### src/rtl/noc_pkg.sv
// Shared NoC definitions: flit encodings, FIFO sizing and the NI packetizer state type.
// Also intended for reuse by the switch controller and the ni_depacketizer.
package noc_pkg;

    localparam int FLIT_W   = 8;
    localparam int NODE_W   = 2;
    localparam int FIFO_AW  = 3;
    localparam int FIFO_DEPTH = 1 << FIFO_AW;

    localparam logic [5:0]        HEAD_TAG  = 6'b101111;
    localparam logic [FLIT_W-1:0] TRAILER   = 8'hFF;
    localparam logic [FLIT_W-1:0] IDLE_FLIT = 8'h00;
    localparam logic [FLIT_W-1:0] SUB_BYTE  = 8'hFE;

    typedef enum logic [2:0] {
        ST_IDLE,
        ST_LOAD,
        ST_WAIT_FREE,
        ST_HEAD,
        ST_BODY,
        ST_TRAILER,
        ST_GAP
    } ni_state_t;

    function automatic logic [FLIT_W-1:0] head_flit(input logic [NODE_W-1:0] node);
        return {HEAD_TAG, node};
    endfunction

    // Payload bytes that would collide with the idle or trailer codes on the link.
    function automatic logic reserved_byte(input logic [FLIT_W-1:0] b);
        return (b == IDLE_FLIT) || (b == TRAILER);
    endfunction

endpackage

### src/rtl/ni_fifo.sv
// 8-entry payload FIFO with first-word fall-through read data.
// Guards its own pointers: pushes when full and pops when empty are dropped.
module ni_fifo
    import noc_pkg::*;
(
    input  logic              clk,
    input  logic              rst,
    input  logic              push,
    input  logic [FLIT_W-1:0] wdata,
    input  logic              pop,
    output logic [FLIT_W-1:0] rdata,
    output logic              full,
    output logic              empty,
    output logic [FIFO_AW:0]  count
);

    logic [FLIT_W-1:0]  mem [FIFO_DEPTH];
    logic [FIFO_AW-1:0] wr_ptr;
    logic [FIFO_AW-1:0] rd_ptr;
    logic               do_push;
    logic               do_pop;

    assign full    = count[FIFO_AW];
    assign empty   = (count == '0);
    assign do_push = push && !full;
    assign do_pop  = pop && !empty;
    assign rdata   = mem[rd_ptr];

    always_ff @(posedge clk or negedge rst) begin
        if (!rst) begin
            wr_ptr <= '0;
            rd_ptr <= '0;
            count  <= '0;
        end else begin
            if (do_push) wr_ptr <= wr_ptr + FIFO_AW'(1);
            if (do_pop)  rd_ptr <= rd_ptr + FIFO_AW'(1);
            count <= count + (FIFO_AW+1)'(do_push) - (FIFO_AW+1)'(do_pop);
        end
    end

    // Storage needs no reset; the pointers define what is valid.
    always_ff @(posedge clk) begin
        if (do_push) mem[wr_ptr] <= wdata;
    end

endmodule

### src/rtl/ni_packetizer.sv
// Network-interface packetizer: buffers a core payload, waits for an injection grant,
// then emits head, body and trailer flits back to back followed by one idle gap cycle.
module ni_packetizer
    import noc_pkg::*;
(
    input  logic              clk,
    input  logic              rst,
    input  logic              start,
    input  logic [NODE_W-1:0] dest,
    input  logic [2:0]        len,
    input  logic [FLIT_W-1:0] data_in,
    input  logic              data_valid,
    input  logic              free,
    output logic              start_ready,
    output logic              data_ready,
    output logic [FLIT_W-1:0] flit_out,
    output logic              busy,
    output logic              pkt_sent,
    output logic              err_illegal
);

    ni_state_t         state;
    logic [NODE_W-1:0] dest_q;
    logic [3:0]        len_q;
    logic [3:0]        sent_cnt;

    logic              push;
    logic              pop;
    logic              bad_byte;
    logic [FLIT_W-1:0] fifo_wdata;
    logic [FLIT_W-1:0] fifo_rdata;
    logic              fifo_full;
    logic              fifo_empty;
    logic [FIFO_AW:0]  fifo_count;

    assign bad_byte   = reserved_byte(data_in);
    assign fifo_wdata = bad_byte ? SUB_BYTE : data_in;
    assign push       = (state == ST_LOAD) && data_valid && data_ready && !fifo_full;
    // The FIFO is read while the flit register loads the next body byte.
    assign pop        = ((state == ST_HEAD) || ((state == ST_BODY) && (sent_cnt != len_q)))
                        && !fifo_empty;

    ni_fifo u_fifo (
        .clk   (clk),
        .rst   (rst),
        .push  (push),
        .wdata (fifo_wdata),
        .pop   (pop),
        .rdata (fifo_rdata),
        .full  (fifo_full),
        .empty (fifo_empty),
        .count (fifo_count)
    );

    // flit_out is loaded on the same edge that enters a state, so it always
    // shows the flit belonging to the current state.
    always_ff @(posedge clk or negedge rst) begin
        if (!rst) begin
            state       <= ST_IDLE;
            dest_q      <= '0;
            len_q       <= '0;
            sent_cnt    <= '0;
            flit_out    <= IDLE_FLIT;
            start_ready <= 1'b0;
            data_ready  <= 1'b0;
            busy        <= 1'b0;
            pkt_sent    <= 1'b0;
            err_illegal <= 1'b0;
        end else begin
            pkt_sent <= 1'b0;
            if (push && bad_byte) err_illegal <= 1'b1;

            case (state)
                ST_IDLE: begin
                    if (start_ready && start) begin
                        dest_q      <= dest;
                        len_q       <= (len == 3'd0) ? 4'd8 : {1'b0, len};
                        state       <= ST_LOAD;
                        start_ready <= 1'b0;
                        data_ready  <= 1'b1;
                        busy        <= 1'b1;
                    end else begin
                        start_ready <= 1'b1;
                    end
                end
                ST_LOAD: begin
                    if (push && ((fifo_count + 4'd1) == len_q)) begin
                        state      <= ST_WAIT_FREE;
                        data_ready <= 1'b0;
                    end
                end
                ST_WAIT_FREE: begin
                    if (free) begin
                        state    <= ST_HEAD;
                        flit_out <= head_flit(dest_q);
                    end
                end
                ST_HEAD: begin
                    state    <= ST_BODY;
                    flit_out <= fifo_rdata;
                    sent_cnt <= 4'd1;
                end
                ST_BODY: begin
                    if (sent_cnt == len_q) begin
                        state    <= ST_TRAILER;
                        flit_out <= TRAILER;
                    end else begin
                        flit_out <= fifo_rdata;
                        sent_cnt <= sent_cnt + 4'd1;
                    end
                end
                ST_TRAILER: begin
                    state    <= ST_GAP;
                    flit_out <= IDLE_FLIT;
                    pkt_sent <= 1'b1;
                end
                ST_GAP: begin
                    state       <= ST_IDLE;
                    start_ready <= 1'b1;
                    busy        <= 1'b0;
                end
                default: begin
                    state    <= ST_IDLE;
                    flit_out <= IDLE_FLIT;
                end
            endcase
        end
    end

endmodule

### config.mk
export PLATFORM = asap7
export DESIGN_NAME = ni_packetizer
export DESIGN_NICKNAME = d
export VERILOG_FILES = /design/src/rtl/noc_pkg.sv /design/src/rtl/ni_fifo.sv /design/src/rtl/ni_packetizer.sv
export SDC_FILE = /design/constraint.sdc
export NUM_CORES = 1
export LEC_CHECK = 0
export BUFFER_PORTS_ARGS = -buffer_cell BUFx2_ASAP7_75t_R
export CORE_UTILIZATION = 61
export CORNER = BC
export CTS_CLUSTER_SIZE = 20
export DETAILED_ROUTE_END_ITERATION = 8
export PLACE_DENSITY = 0.81
export SETUP_SLACK_MARGIN = 20.0
export SYNTH_ARGS = -nofsm -noshare
export SYNTH_HDL_FRONTEND = slang
export SYNTH_SLANG_ARGS = --single-unit
### constraint.sdc
# times in ps, capacitances in fF
create_clock -name clk -period 330 [get_ports clk]
set_clock_uncertainty 15 [all_clocks]
set_input_delay 49.5 -clock clk [delete_from_list [all_inputs] [get_ports clk]]
set_output_delay 49.5 -clock clk [all_outputs]
set_load 1 [all_outputs]
### asap7_excerpts/config.mk
# Excerpt of asap7/config.mk
# The design's config.mk overrides what is set with ?=.
export DONT_USE_CELLS          = *x1p*_ASAP7* *xp*_ASAP7*
export DONT_USE_CELLS          += SDF* ICG*
export PLACE_DENSITY ?= 0.60
export MIN_ROUTING_LAYER       ?= M2
export MIN_CLK_ROUTING_LAYER   ?= M4
export MAX_ROUTING_LAYER       ?= M7
### asap7_excerpts/tech.lef
# Excerpt of asap7/lef/asap7_tech_1x_201209.lef
LAYER M2
  TYPE ROUTING ;
  DIRECTION HORIZONTAL ;
  WIDTH 0.018 ;
  PITCH 0.045 0.036 ;
END M2
LAYER M3
  TYPE ROUTING ;
  DIRECTION VERTICAL ;
  PITCH 0.036 ;
  WIDTH 0.018 ;
END M3
LAYER M4
  TYPE ROUTING ;
  DIRECTION HORIZONTAL ;
  PITCH 0.048 ;
  WIDTH 0.024 ;
END M4
LAYER M5
  TYPE ROUTING ;
  DIRECTION VERTICAL ;
  PITCH 0.048 ;
  WIDTH 0.024 ;
END M5
LAYER M6
  TYPE ROUTING ;
  DIRECTION HORIZONTAL ;
  PITCH 0.064 ;
  WIDTH 0.032 ;
END M6
LAYER M7
  TYPE ROUTING ;
  DIRECTION VERTICAL ;
  PITCH 0.064 ;
  WIDTH 0.032 ;
  TYPE ROUTING ;
  DIRECTION VERTICAL ;
END M7
# Excerpt of asap7/lef/asap7sc7p5t_28_R_1x_220121a.lef
SITE asap7sc7p5t
  CLASS CORE ;
  SIZE 0.054 BY 0.270 ;
END asap7sc7p5t
### asap7_excerpts/setRC.tcl
# Excerpt of asap7/setRC.tcl
# kohm/um and fF/um, for estimates until the routed wires are extracted.
set_layer_rc -layer M2 -resistance 4.62311E-02 -capacitance 1.84542E-01
set_layer_rc -layer M3 -resistance 3.63251E-02 -capacitance 1.53955E-01
set_layer_rc -layer M4 -resistance 2.03083E-02 -capacitance 1.89434E-01
set_layer_rc -layer M5 -resistance 1.93005E-02 -capacitance 1.71593E-01
set_layer_rc -layer M6 -resistance 1.18619E-02 -capacitance 1.76146E-01
set_layer_rc -layer M7 -resistance 1.25311E-02 -capacitance 1.47030E-01
set_wire_rc -signal -resistance 3.23151E-02 -capacitance 1.73323E-01
set_wire_rc -clock -resistance 5.13971E-02 -capacitance 1.44549E-01
### asap7_excerpts/cells.lib
/* An excerpt, not the whole library; the values are those that the flow read. It holds, for a
   selection of cell families, the type with the most total area after synthesis. Some cells of the
   worst setup path after layout are included. Delay tables are given for some arcs of that path,
   cut to the rows and columns near its slews and loads. Of an arc's conditions, only those that set
   its delay on the path are kept. The other tables are samples, cut to their first index points.
   Units and nominal conditions, the same in each file, are given once. Everything else is left out.
   */
/* asap7/lib/NLDM/asap7sc7p5t_AO_RVT_FF_nldm_211120.lib.gz */
library (asap7sc7p5t_AO_RVT_FF_nldm_211120) {
  delay_model : table_lookup;
  capacitive_load_unit (1,ff);
  leakage_power_unit : "1pW";
  time_unit : "1ps";
  voltage_unit : "1V";
  nom_temperature : 0;
  nom_voltage : 0.77;
  operating_conditions (PVT_0P77V_0C) {
    process : 1;
    temperature : 0;
    voltage : 0.77;
  }
  lu_table_template (delay_template_7x7_x1) {
    variable_1 : input_net_transition;
    variable_2 : total_output_net_capacitance;
  }
  cell (AO21x1_ASAP7_75t_R) {
    area : 0.08748;
    pin (Y) {
      direction : output;
      function : "(A1 * A2) + (B)";
      timing () {
        related_pin : "A2";
        timing_sense : positive_unate;
        timing_type : combinational;
        cell_rise (delay_template_7x7_x1) {
          index_1 ("5, 10, 20");
          index_2 ("0.72, 1.44, 2.88");
          values ( \
            "12.3905, 14.6609, 18.7278", \
            "13.773, 16.0403, 20.1113", \
            "15.9433, 18.2661, 22.3658" \
          );
        }
      }
    }
    pin (A1) {
      direction : input;
      capacitance : 0.620008;
      rise_capacitance : 0.620008;
      fall_capacitance : 0.611597;
    }
    pin (A2) {
      direction : input;
      capacitance : 0.634173;
      rise_capacitance : 0.634173;
      fall_capacitance : 0.634001;
    }
    pin (B) {
      direction : input;
      capacitance : 0.634463;
      rise_capacitance : 0.626818;
      fall_capacitance : 0.634463;
    }
  }
}
/* asap7/lib/NLDM/asap7sc7p5t_OA_RVT_FF_nldm_211120.lib.gz */
library (asap7sc7p5t_OA_RVT_FF_nldm_211120) {
  lu_table_template (delay_template_7x7_x1) {
    variable_1 : input_net_transition;
    variable_2 : total_output_net_capacitance;
  }
  cell (OA21x2_ASAP7_75t_R) {
    area : 0.10206;
    leakage_power () {
      value : 118.393;
    }
    pin (Y) {
      direction : output;
      function : "(A1 * B) + (A2 * B)";
      timing () {
        related_pin : "A1";
        timing_sense : positive_unate;
        timing_type : combinational;
        cell_rise (delay_template_7x7_x1) {
          index_1 ("40, 80");
          index_2 ("1.44, 2.88, 5.76, 11.52");
          values ( \
            "24.225, 26.8158, 31.2289, 39.2793", \
            "29.7245, 32.3504, 36.7253, 44.8101" \
          );
        }
      }
    }
    pin (A1) {
      direction : input;
      capacitance : 0.618357;
      rise_capacitance : 0.61012;
      fall_capacitance : 0.618357;
    }
    pin (A2) {
      direction : input;
      capacitance : 0.64849;
      rise_capacitance : 0.64849;
      fall_capacitance : 0.648421;
    }
    pin (B) {
      direction : input;
      capacitance : 0.636321;
      rise_capacitance : 0.636321;
      fall_capacitance : 0.629252;
    }
  }
}
/* asap7/lib/NLDM/asap7sc7p5t_SIMPLE_RVT_FF_nldm_211120.lib.gz */
library (asap7sc7p5t_SIMPLE_RVT_FF_nldm_250407) {
  lu_table_template (delay_template_7x7) {
    variable_1 : input_net_transition;
    variable_2 : total_output_net_capacitance;
  }
  power_lut_template (power_template_7x7) {
    variable_1 : input_transition_time;
    variable_2 : total_output_net_capacitance;
  }
  cell (AND4x1_ASAP7_75t_R) {
    area : 0.10206;
    pin (Y) {
      direction : output;
      function : "(A * B * C * D)";
      timing () {
        related_pin : "A";
        timing_sense : positive_unate;
        timing_type : combinational;
        cell_rise (delay_template_7x7) {
          index_1 ("5, 10");
          index_2 ("5.76, 11.52, 23.04");
          values ( \
            "35.1599, 50.6907, 81.0058", \
            "36.3079, 51.8426, 82.1656" \
          );
        }
      }
    }
    pin (A) {
      direction : input;
      capacitance : 0.65759;
      rise_capacitance : 0.656388;
      fall_capacitance : 0.65759;
    }
    pin (B) {
      direction : input;
      capacitance : 0.613859;
      rise_capacitance : 0.613859;
      fall_capacitance : 0.603316;
    }
    pin (C) {
      direction : input;
      capacitance : 0.612111;
      rise_capacitance : 0.612111;
      fall_capacitance : 0.600632;
    }
    pin (D) {
      direction : input;
      capacitance : 0.630056;
      rise_capacitance : 0.630056;
      fall_capacitance : 0.617848;
    }
  }
  cell (FAx1_ASAP7_75t_R) {
    area : 0.20412;
    pin (CON) {
      direction : output;
      function : "(!A * !B) + (!A * !CI) + (!B * !CI)";
      timing () {
        related_pin : "CI";
        timing_sense : negative_unate;
        timing_type : combinational;
        when : "(!A * B)";
        cell_rise (delay_template_7x7) {
          index_1 ("10, 20, 40");
          index_2 ("0.72, 1.44, 2.88");
          values ( \
            "14.9002, 18.8075, 26.4331", \
            "17.9819, 21.8717, 29.5052", \
            "23.0376, 27.7676, 35.8551" \
          );
        }
      }
    }
    pin (SN) {
      direction : output;
      function : "(A * B * !CI) + (A * !B * CI) + (!A * B * CI) + (!A * !B * !CI)";
    }
    pin (A) {
      direction : input;
      capacitance : 2.04328;
      rise_capacitance : 2.04328;
      fall_capacitance : 2.0414;
    }
    pin (B) {
      direction : input;
      capacitance : 2.24198;
      rise_capacitance : 2.23871;
      fall_capacitance : 2.24198;
    }
    pin (CI) {
      direction : input;
      capacitance : 1.65129;
      rise_capacitance : 1.64904;
      fall_capacitance : 1.65129;
    }
  }
  cell (NAND2x1_ASAP7_75t_R) {
    area : 0.08748;
    cell_leakage_power : 73.0228;
    leakage_power () {
      value : 73.0228;
    }
    pin (Y) {
      direction : output;
      function : "(!A) + (!B)";
      timing () {
        related_pin : "B";
        timing_sense : negative_unate;
        timing_type : combinational;
        cell_fall (delay_template_7x7) {
          index_1 ("10, 20, 40");
          index_2 ("1.44, 2.88");
          values ( \
            "8.04685, 11.0664", \
            "9.95867, 13.8238", \
            "12.2779, 17.3905" \
          );
        }
      }
      internal_power () {
        related_pin : "B";
        rise_power (power_template_7x7) {
          index_1 ("5, 10");
          index_2 ("0.72, 1.44, 2.88");
          values ( \
            "0.258992, 0.283162, 0.305277", \
            "0.236216, 0.257186, 0.281577" \
          );
        }
      }
    }
    pin (A) {
      direction : input;
      capacitance : 1.07898;
      rise_capacitance : 1.07898;
      fall_capacitance : 1.04531;
    }
    pin (B) {
      direction : input;
      capacitance : 1.08055;
      rise_capacitance : 1.07894;
      fall_capacitance : 1.08055;
    }
  }
  cell (XNOR2x2_ASAP7_75t_R) {
    area : 0.16038;
    pin (Y) {
      direction : output;
      function : "(A * B) + (!A * !B)";
      timing () {
        related_pin : "A";
        timing_sense : non_unate;
        timing_type : combinational;
        cell_rise (delay_template_7x7) {
          index_1 ("20, 40");
          index_2 ("1.44, 2.88");
          values ( \
            "23.9129, 26.1828", \
            "26.8231, 29.0927" \
          );
        }
      }
    }
    pin (A) {
      direction : input;
      capacitance : 1.08224;
      rise_capacitance : 1.07583;
      fall_capacitance : 1.08224;
    }
    pin (B) {
      direction : input;
      capacitance : 1.01434;
      rise_capacitance : 1.01434;
      fall_capacitance : 0.918217;
    }
  }
}
/* asap7/lib/NLDM/asap7sc7p5t_SEQ_RVT_FF_nldm_220123.lib */
library (asap7sc7p5t_SEQ_RVT_FF_nldm_220123) {
  lu_table_template (delay_template_7x7) {
    variable_1 : input_net_transition;
    variable_2 : total_output_net_capacitance;
  }
  power_lut_template (passive_power_template_7x1) {
    variable_1 : input_transition_time;
  }
  cell (DFFASRHQNx1_ASAP7_75t_R) {
    area : 0.37908;
    pin (QN) {
      direction : output;
      function : "IQN";
      timing () {
        related_pin : "CLK";
        timing_sense : non_unate;
        timing_type : rising_edge;
        cell_fall (delay_template_7x7) {
          index_1 ("10, 20, 40, 80");
          index_2 ("2.88, 5.76, 11.52");
          values ( \
            "48.2945, 57.9249, 73.4601", \
            "51.0991, 60.73, 76.2625", \
            "55.2367, 64.8754, 80.4174", \
            "60.7485, 70.3828, 85.9414" \
          );
        }
      }
    }
    pin (CLK) {
      direction : input;
      capacitance : 0.503152;
      rise_capacitance : 0.503152;
      fall_capacitance : 0.502958;
    }
    pin (D) {
      direction : input;
      capacitance : 0.623429;
      rise_capacitance : 0.623429;
      fall_capacitance : 0.620511;
    }
    pin (RESETN) {
      direction : input;
      capacitance : 0.802909;
      rise_capacitance : 0.802909;
      fall_capacitance : 0.800303;
    }
    pin (SETN) {
      direction : input;
      capacitance : 1.16446;
      rise_capacitance : 1.16211;
      fall_capacitance : 1.16446;
    }
    ff (IQN,IQNN) {
      clear : "!SETN";
      clocked_on : "CLK";
      next_state : "!D";
      preset : "!RESETN";
    }
  }
  cell (DFFHQNx1_ASAP7_75t_R) {
    area : 0.2916;
    leakage_power () {
      value : 150.698;
    }
    pin (QN) {
      direction : output;
      function : "IQN";
    }
    pin (CLK) {
      direction : input;
      capacitance : 0.52201;
      rise_capacitance : 0.517449;
      fall_capacitance : 0.52201;
      internal_power () {
        when : "(!D * !QN)";
        fall_power (passive_power_template_7x1) {
          index_1 ("5, 10, 20");
          values ( \
            "0.729938, 0.724046, 0.718802" \
          );
        }
      }
    }
    pin (D) {
      direction : input;
      capacitance : 0.62135;
      rise_capacitance : 0.62135;
      fall_capacitance : 0.619256;
    }
    ff (IQN,IQNN) {
      clocked_on : "CLK";
      next_state : "!D";
    }
  }
}
### Yosys cells after proc, flatten, opt, wreduce, memory -nomap -nowiden

Memory sizes are Yosys's and may differ from the RTL's.
Cells that the tools add are included.

| storage, ports and cells | value |
|---|---|
| register bits | 36 |
| bits in writable memories | 64 |
| output and inout bits | 13 |
| logic and storage cells | 85 |
| memories kept | 1 |

Memories:

| memory | depth | width | read ports | clocked after memory_dff | wr ports | line | source |
|---|---|---|---|---|---|---|---|
| u_fifo.mem | 8 | 8 | 1 | 0 | 1 | ni_fifo.sv:17 | `logic [FLIT_W-1:0] mem [FIFO_DEPTH];` |

| cells by class | value |
|---|---|
| $add $sub $neg | 6 |
| equal/unequal tests | 15 |
| muxes and demuxes | 21 |
| bitwise operators | 1 |
| reduce and logical (&&, ||, !) cells | 28 |

Operators by type and width:

| cell | number |
|---|---|
| 8-bit case mux with 4 select lines | 1 |
| 8-bit 2-to-1 mux | 3 |
| 3-bit case mux with 6 select lines | 1 |
| 3-bit 2-to-1 mux | 4 |
| 1-bit logical AND | 10 |
| 3-bit == test (second input constant) | 3 |
| 4-bit by 1-bit adder with 4-bit output (second input constant) | 2 |
| 4-bit == test | 2 |
| 8-bit == test (second input constant) | 1 |
| 8-bit zero test | 1 |
| 4-bit 2-to-1 mux | 2 |
| 4-bit case mux with 2 select lines | 1 |
| 2-bit AND reduction | 4 |
| 3-bit by 1-bit adder with 3-bit output (second input constant) | 2 |
| 3-bit by 2-bit == test with 1-bit output (second input constant) | 2 |
| 3-bit zero test | 2 |
| 1-bit 2-to-1 mux | 6 |
| 2-bit inequality test (second input constant) | 3 |
| 1-bit case mux with 2 select lines | 3 |
| 2-bit nonzero test | 3 |
| 4-bit by 1-bit adder with 4-bit output | 1 |
| 4-bit zero test | 1 |
| 2-bit by 1-bit inequality test with 1-bit output (second input constant) | 2 |
| 4-bit inequality test | 1 |
| 8 further kinds | 10 |

### Depth between registers and ports, before layout

| depth | value |
|---|---|
| word-level depth | 7 |
| gate-level depth with buffers | 10 |
| depth with buffers taken out | 8 |

### Cells and area by module

Synthesis repeated with hierarchy kept, for this count alone.

| second synthesis, totals | value |
|---|---|
| cells, all modules | 544 |
| area total of the unflattened synthesis | 75.262 um^2 |

By module, submodules not included:

| module | times used | cells an instance | area each (um^2) |
|---|---|---|---|
| ni_fifo | 1 | 384 | 52.211 |
| ni_packetizer | 1 | 160 | 23.051 |

### Worst setup path before layout

No wires, ideal clock.

| timing | value |
|---|---|
| path kind | reg-to-reg |
| start | register len_q[2] |
| end | register u_fifo.count[2] |
| setup time | 14.7 ps |
| arrival time | 231.9 ps |
| required time | 300.3 ps |
| slack | 68.4 ps |
| stages on the path, launching flop included | 11 |
| clock period less this slack | 261.6 ps |
| cell sequence | DFFASRHQNx1 > BUFx3 > XNOR2x2 > AND4x1 > BUFx3 > OA21x2 > AO21x1 > NAND2x1 > FAx1 > XNOR2x2 > XNOR2x2 |

| on the way | value |
|---|---|
| longest elaborated chain between the ends | 6 |

Ends and longest elaborated chain:

| element | line | source |
|---|---|---|
| start, declared | ni_packetizer.sv:24 | `logic [3:0] len_q;` |
| start signal, assigned | ni_packetizer.sv:77 | `len_q <= (len == 3'd0) ? 4'd8 : {1'b0, len};` |
| 4-bit inequality test | ni_packetizer.sv:40 | `assign pop = ((state == ST_HEAD) \|\| ((state == ST_BODY) && (sent_cnt != len_q)))` |
| 1-bit logical AND | ni_packetizer.sv:40 |  |
| 1-bit logical OR | ni_packetizer.sv:40 |  |
| 1-bit logical AND | ni_packetizer.sv:41 | `&& !fifo_empty;` |
| 1-bit logical AND | ni_fifo.sv:26 | `assign do_pop = pop && !empty;` |
| 4-bit by 1-bit subtractor with 4-bit output | ni_fifo.sv:37 | `count <= count + (FIFO_AW+1)'(do_push) - (FIFO_AW+1)'(do_pop);` |
| end signal, assigned | ni_fifo.sv:37 |  |
| end, declared | ni_fifo.sv:14 | `output logic [FIFO_AW:0] count` |

No other way between the ends.
A chain may end at the register's enable or synchronous reset.

### Worst setup path in the final report

| timing | value |
|---|---|
| start | register sent_cnt[2] |
| end | register u_fifo.count[2] |

| on the way | value |
|---|---|
| longest elaborated chain between the ends | 6 |

Ends and longest elaborated chain:

| element | line | source |
|---|---|---|
| start, declared | ni_packetizer.sv:25 | `logic [3:0] sent_cnt;` |
| start signal, assigned | ni_packetizer.sv:109 | `sent_cnt <= sent_cnt + 4'd1;` |
| 4-bit inequality test | ni_packetizer.sv:40 |  |
| 1-bit logical AND | ni_packetizer.sv:40 |  |
| 1-bit logical OR | ni_packetizer.sv:40 |  |
| 1-bit logical AND | ni_packetizer.sv:41 |  |
| 1-bit logical AND | ni_fifo.sv:26 |  |
| 4-bit by 1-bit subtractor with 4-bit output | ni_fifo.sv:37 |  |

No other way between the ends.

### Cells and area after synthesis, for the excerpt's cell types

Cells by type:

| library cell | number | area of all instances (um^2) |
|---|---|---|
| DFFHQNx1 | 64 | 18.662 |
| DFFASRHQNx1 | 36 | 13.647 |
| NAND2x1 | 113 | 9.885 |
| OA21x2 | 76 | 7.757 |
| XNOR2x2 | 15 | 2.406 |
| AO21x1 | 20 | 1.750 |
| AND4x1 | 6 | 0.612 |
| FAx1 | 1 | 0.204 |
| other types (29) | 246 | 22.512 |
| all cells | 577 | 77.434 |

### Slew, load and delay along the final worst setup path

Extracted parasitics: loads include the wires, and delays are computed at the effective capacitance, not at the whole load.

| start of the path | value |
|---|---|
| path kind | reg-to-reg |
| clock arrival at the launching flip-flop | 50.5 ps |

Arc by arc:

| library cell | pins | transitions | wire delay to the input (ps) | input transition (ps) | load (fF) | cell delay (ps) | arrival at the output (ps) |
|---|---|---|---|---|---|---|---|
| DFFASRHQNx1 | CLK -> QN | rise -> fall | 0.0 | 23.1 | 4.23 | 56.1 | 106.5 |
| XNOR2x2 | A -> Y | fall -> rise | 0.4 | 35.0 | 0.70 | 24.9 | 131.8 |
| AND4x1 | A -> Y | rise -> rise | 0.0 | 7.1 | 8.69 | 42.4 | 174.3 |
| OA21x2 | A1 -> Y | rise -> rise | 1.7 | 59.7 | 3.95 | 31.1 | 207.1 |
| AO21x1 | A2 -> Y | rise -> rise | 0.2 | 17.2 | 2.28 | 20.0 | 227.3 |
| NAND2x1 | B -> Y | rise -> fall | 0.2 | 17.4 | 1.72 | 10.1 | 237.5 |
| FAx1 | CI -> CON | fall -> rise | 0.1 | 13.3 | 1.07 | 17.8 | 255.4 |
| XNOR2x2 | B -> Y | rise -> fall | 0.1 | 29.8 | 0.99 | 28.1 | 283.6 |
| XNOR2x2 | B -> Y | fall -> rise | 0.1 | 8.3 | 0.71 | 20.1 | 303.8 |

| at the end point | value |
|---|---|
| arrival time | 303.8 ps |
| required time | 352.5 ps |
| slack | 48.6 ps |

==> results.json <==
{
  "hold_viol_final": 2,
  "setup_viol": 0,
  "yosysSeqAreaShare_pct": 41.7,
  "clkTransAtPathRegs_ps": 23,
  "grt_setup_unrepaired": "false",
  "io_buffers": 30,
  "cts_buffer_depth": 2,
  "ir_drop_mv": 18.5,
  "n_antenna_cell": 0,
  "die_w_um": 13.3,
  "crit_path_start_kind": "flip-flop",
  "hold-worst-slack_ps": -0.545,
  "status": "complete, but fails checks",
  "worst-path-max-fanout": 10,
  "io_pins": 31,
  "reg2reg_setup_slack_ps": 49,
  "synth_top_cell_by_area": "DFFHQNx1",
  "critical_path_class": "reg2reg",
  "rr_worst_depth": 8,
  "ctsHtreeMaxLevel": 3,
  "drtAntennaViolNets": 0,
  "timing.slew.headroom_pct": 61.6,
  "critical_path.endpoint": "u_fifo.count[2]$_DFF_PN0_",
  "wl_m4_um": 148,
  "synth_top_area_share_pct": 24.1,
  "coreArea_um2": 124,
  "grt_pass1_wl_um": 2150,
  "wire_per_inst_um": 1.81,
  "groute.usage.overall_pct": 9.37,
  "drive_gt1_share_pct": 32.6,
  "arrival_ps": 304,
  "utilization_pct": 65.7,
  "clock_sinks": 100,
  "grt_pass1_vias": 4521,
  "crit_buf_inv": 0,
  "clock.fmax_ghz": 3.55,
  "ys_types": 37,
  "critPathTopFamily": "XOR/XNOR gates",
  "cp_slowest_stage_delay_ps": 56,
  "drv_cap": 0,
  "endpoint_kind": "flip-flop",
  "synth_area_leaders": "DFFHQNx1 (24%), DFFASRHQNx1 (18%), NAND2x1 (13%)",
  "die_h_um": 13.3,
  "syn-cell-area_um2": 77.4,
  "failed_checks": "hold timing",
  "crit_required_ps": 352,
  "die_area_um2": 176,
  "initial_core_util_pct": 62.3,
  "fp-row-count": 41,
  "numCtsBuffers": 9,
  "tritoncts": "done",
  "synth-seq-cells": 100,
  "r2r_start": "sent_cnt[2]$_DFFE_PN0P_",
  "gp_congestion": 0.567,
  "tns_ps": 0,
  "async_flop_share_pct": 36.0,
  "dp_hpwl_um": 932,
  "most-common-layout-cells": "NAND2x1 (113), OA21x2 (76), INVx1 (70)",
  "synth_flop_cell": "DFFHQNx1",
  "hold_path.class": "in2async",
  "cts_resized": 0,
  "root_buffer": "BUFx4",
  "register_area_um2": 32.3,
  "netlist_instances": 577,
  "p_per_area_nw_per_um2": 31600,
  "drc": 0,
  "num_vias": 5007,
  "post-route-period-util_pct": 85.3,
  "drt-total-wl_um": 1300,
  "grt_max_degree": 39,
  "cp.depth": 8,
  "final.fill_count": 660,
  "period_minus_slack_ps": 281,
  "drt_iter0_markers": 181,
  "crit_chain": "XNOR2x2, AND4x1, OA21x2, AO21x1, NAND2x1, FAx1, XNOR2x2, XNOR2x2",
  "clkLatencyLatePin_ps": 50,
  "area_growth_pct": 5.57,
  "worst_pin_slew_ps": 123,
  "grt.overflow.total": 0,
  "wl_m2_um": 513,
  "p_leak_nw": 45.5,
  "avgSynthCellArea_um2": 0.134,
  "yosysWarnings": 1,
  "final_net_count": 648,
  "dr.pass1.iters": 4,
  "multi_input_area_um2": 37.5,
  "r2r_end": "u_fifo.count[2]$_DFF_PN0_",
  "dr_wl_m3_um": 612,
  "setup.worst_path.start": "sent_cnt[2]$_DFFE_PN0P_",
  "layout_commonest_cell": "NAND2x1",
  "slowest_stage": "DFFASRHQNx1",
  "crit_path_frequent_cell": "XNOR2x2",
  "slew_viol_final": 0,
  "vias_per_cell": 6.99
}
[kinds of logic after synthesis]
family,count (synthesis),share of synthesized area [%]
xor+xnor,18,3.73
buf+inv,108,9.85
flops,100,41.7
compound gates,155,21.8
other cells,1,0.0565
simple gates,194,22.6
fa+ha+maj,1,0.264
[routing by layer]
metal	track usage, %	vias up	share of wire, %
M2	23.2	2713	40
M6	0	0	0
M4	3.51	21	11
M1	-	1987	-
M7	0	-	0
M5	1.84	0	1.6
M3	17.7	286	47
[where the power goes]
part / internal [mW] / leakage (nW) / switching, mW
clock: 0.0962 / 1.23 / 0.158
combinational: 0.718 / 31.1 / 0.546
sequential: 0.852 / 13.2 / 0.210
[stage by stage]
step | cells | instance area, µm² | worst slack [ps] | power, mW
CTS | 716 | 81.8 | 49.2 | 2.58
floorplan | 612 | 79.0 | 68.4 | 2.22
global route | 716 | 81.8 | 42.9 | 2.67
finish | 716 | 81.8 | 48.6 | 2.58
detailed placement | 695 | 79.8 | 54.0 | 2.34
global placement | 695 | 79.8 | 57.5 | 2.32
[worst min-delay path by stage]
stage / end / slack, ps / cells after the start
finish: flit_out[5]$_DFFE_PN0P_ / -0.5 / 1
global route: flit_out[5]$_DFFE_PN0P_ / 0.7 / 1
CTS: flit_out[5]$_DFFE_PN0P_ / 2 / 1
detailed placement: start_ready$_DFFE_PN0P_ / 28 / 1
global placement: sent_cnt[3]$_DFFE_PN0P_ / 27 / 1
floorplan: busy$_DFFE_PN0P_ / 18 / 0
[cell usage after synthesis (10+ instances only)]
| master | instances |
|---|---|
| XNOR2x2 | 15 |
| AO21x1 | 20 |
| DFFHQNx1 | 64 |
| DFFASRHQNx1 | 36 |
| NAND2x1 | 113 |
| OA211x2 | 34 |
| BUFx2 | 16 |
| OR4x1 | 10 |
| OA21x2 | 76 |
| INVx1 | 70 |
| OR3x1 | 23 |
[registers in the layout, indices dropped and copies added, names as in the netlist]
register / count
busy: 1
data_ready: 1
dest_q: 2
err_illegal: 1
flit_out: 8
len_q: 4
pkt_sent: 1
sent_cnt: 4
start_ready: 1
state: 3
u_fifo.count: 4
u_fifo.mem: 64
u_fifo.rd_ptr: 3
u_fifo.wr_ptr: 3
[area by class of cell]
| type | count | share of cell area (%) |
|---|---|---|
| Multi-Input combinational cell | 368 | 45.8 |
| Sequential cell | 100 | 39.5 |
| Inverter | 72 | 3.94 |
| Timing Repair Buffer | 42 | 3.87 |
| Tap cell | 82 | 2.92 |
| Tie cell | 36 | 1.93 |
| Clock buffer | 12 | 1.52 |
| Clock inverter | 4 | 0.482 |
[repair_timing]
item                                   4_1_cts  5_1_grt
endpoints found under the hold margin        6        0
setup buffers                                0        0
hold buffers                                 5        0
Power figures use the tool's default switching activity.
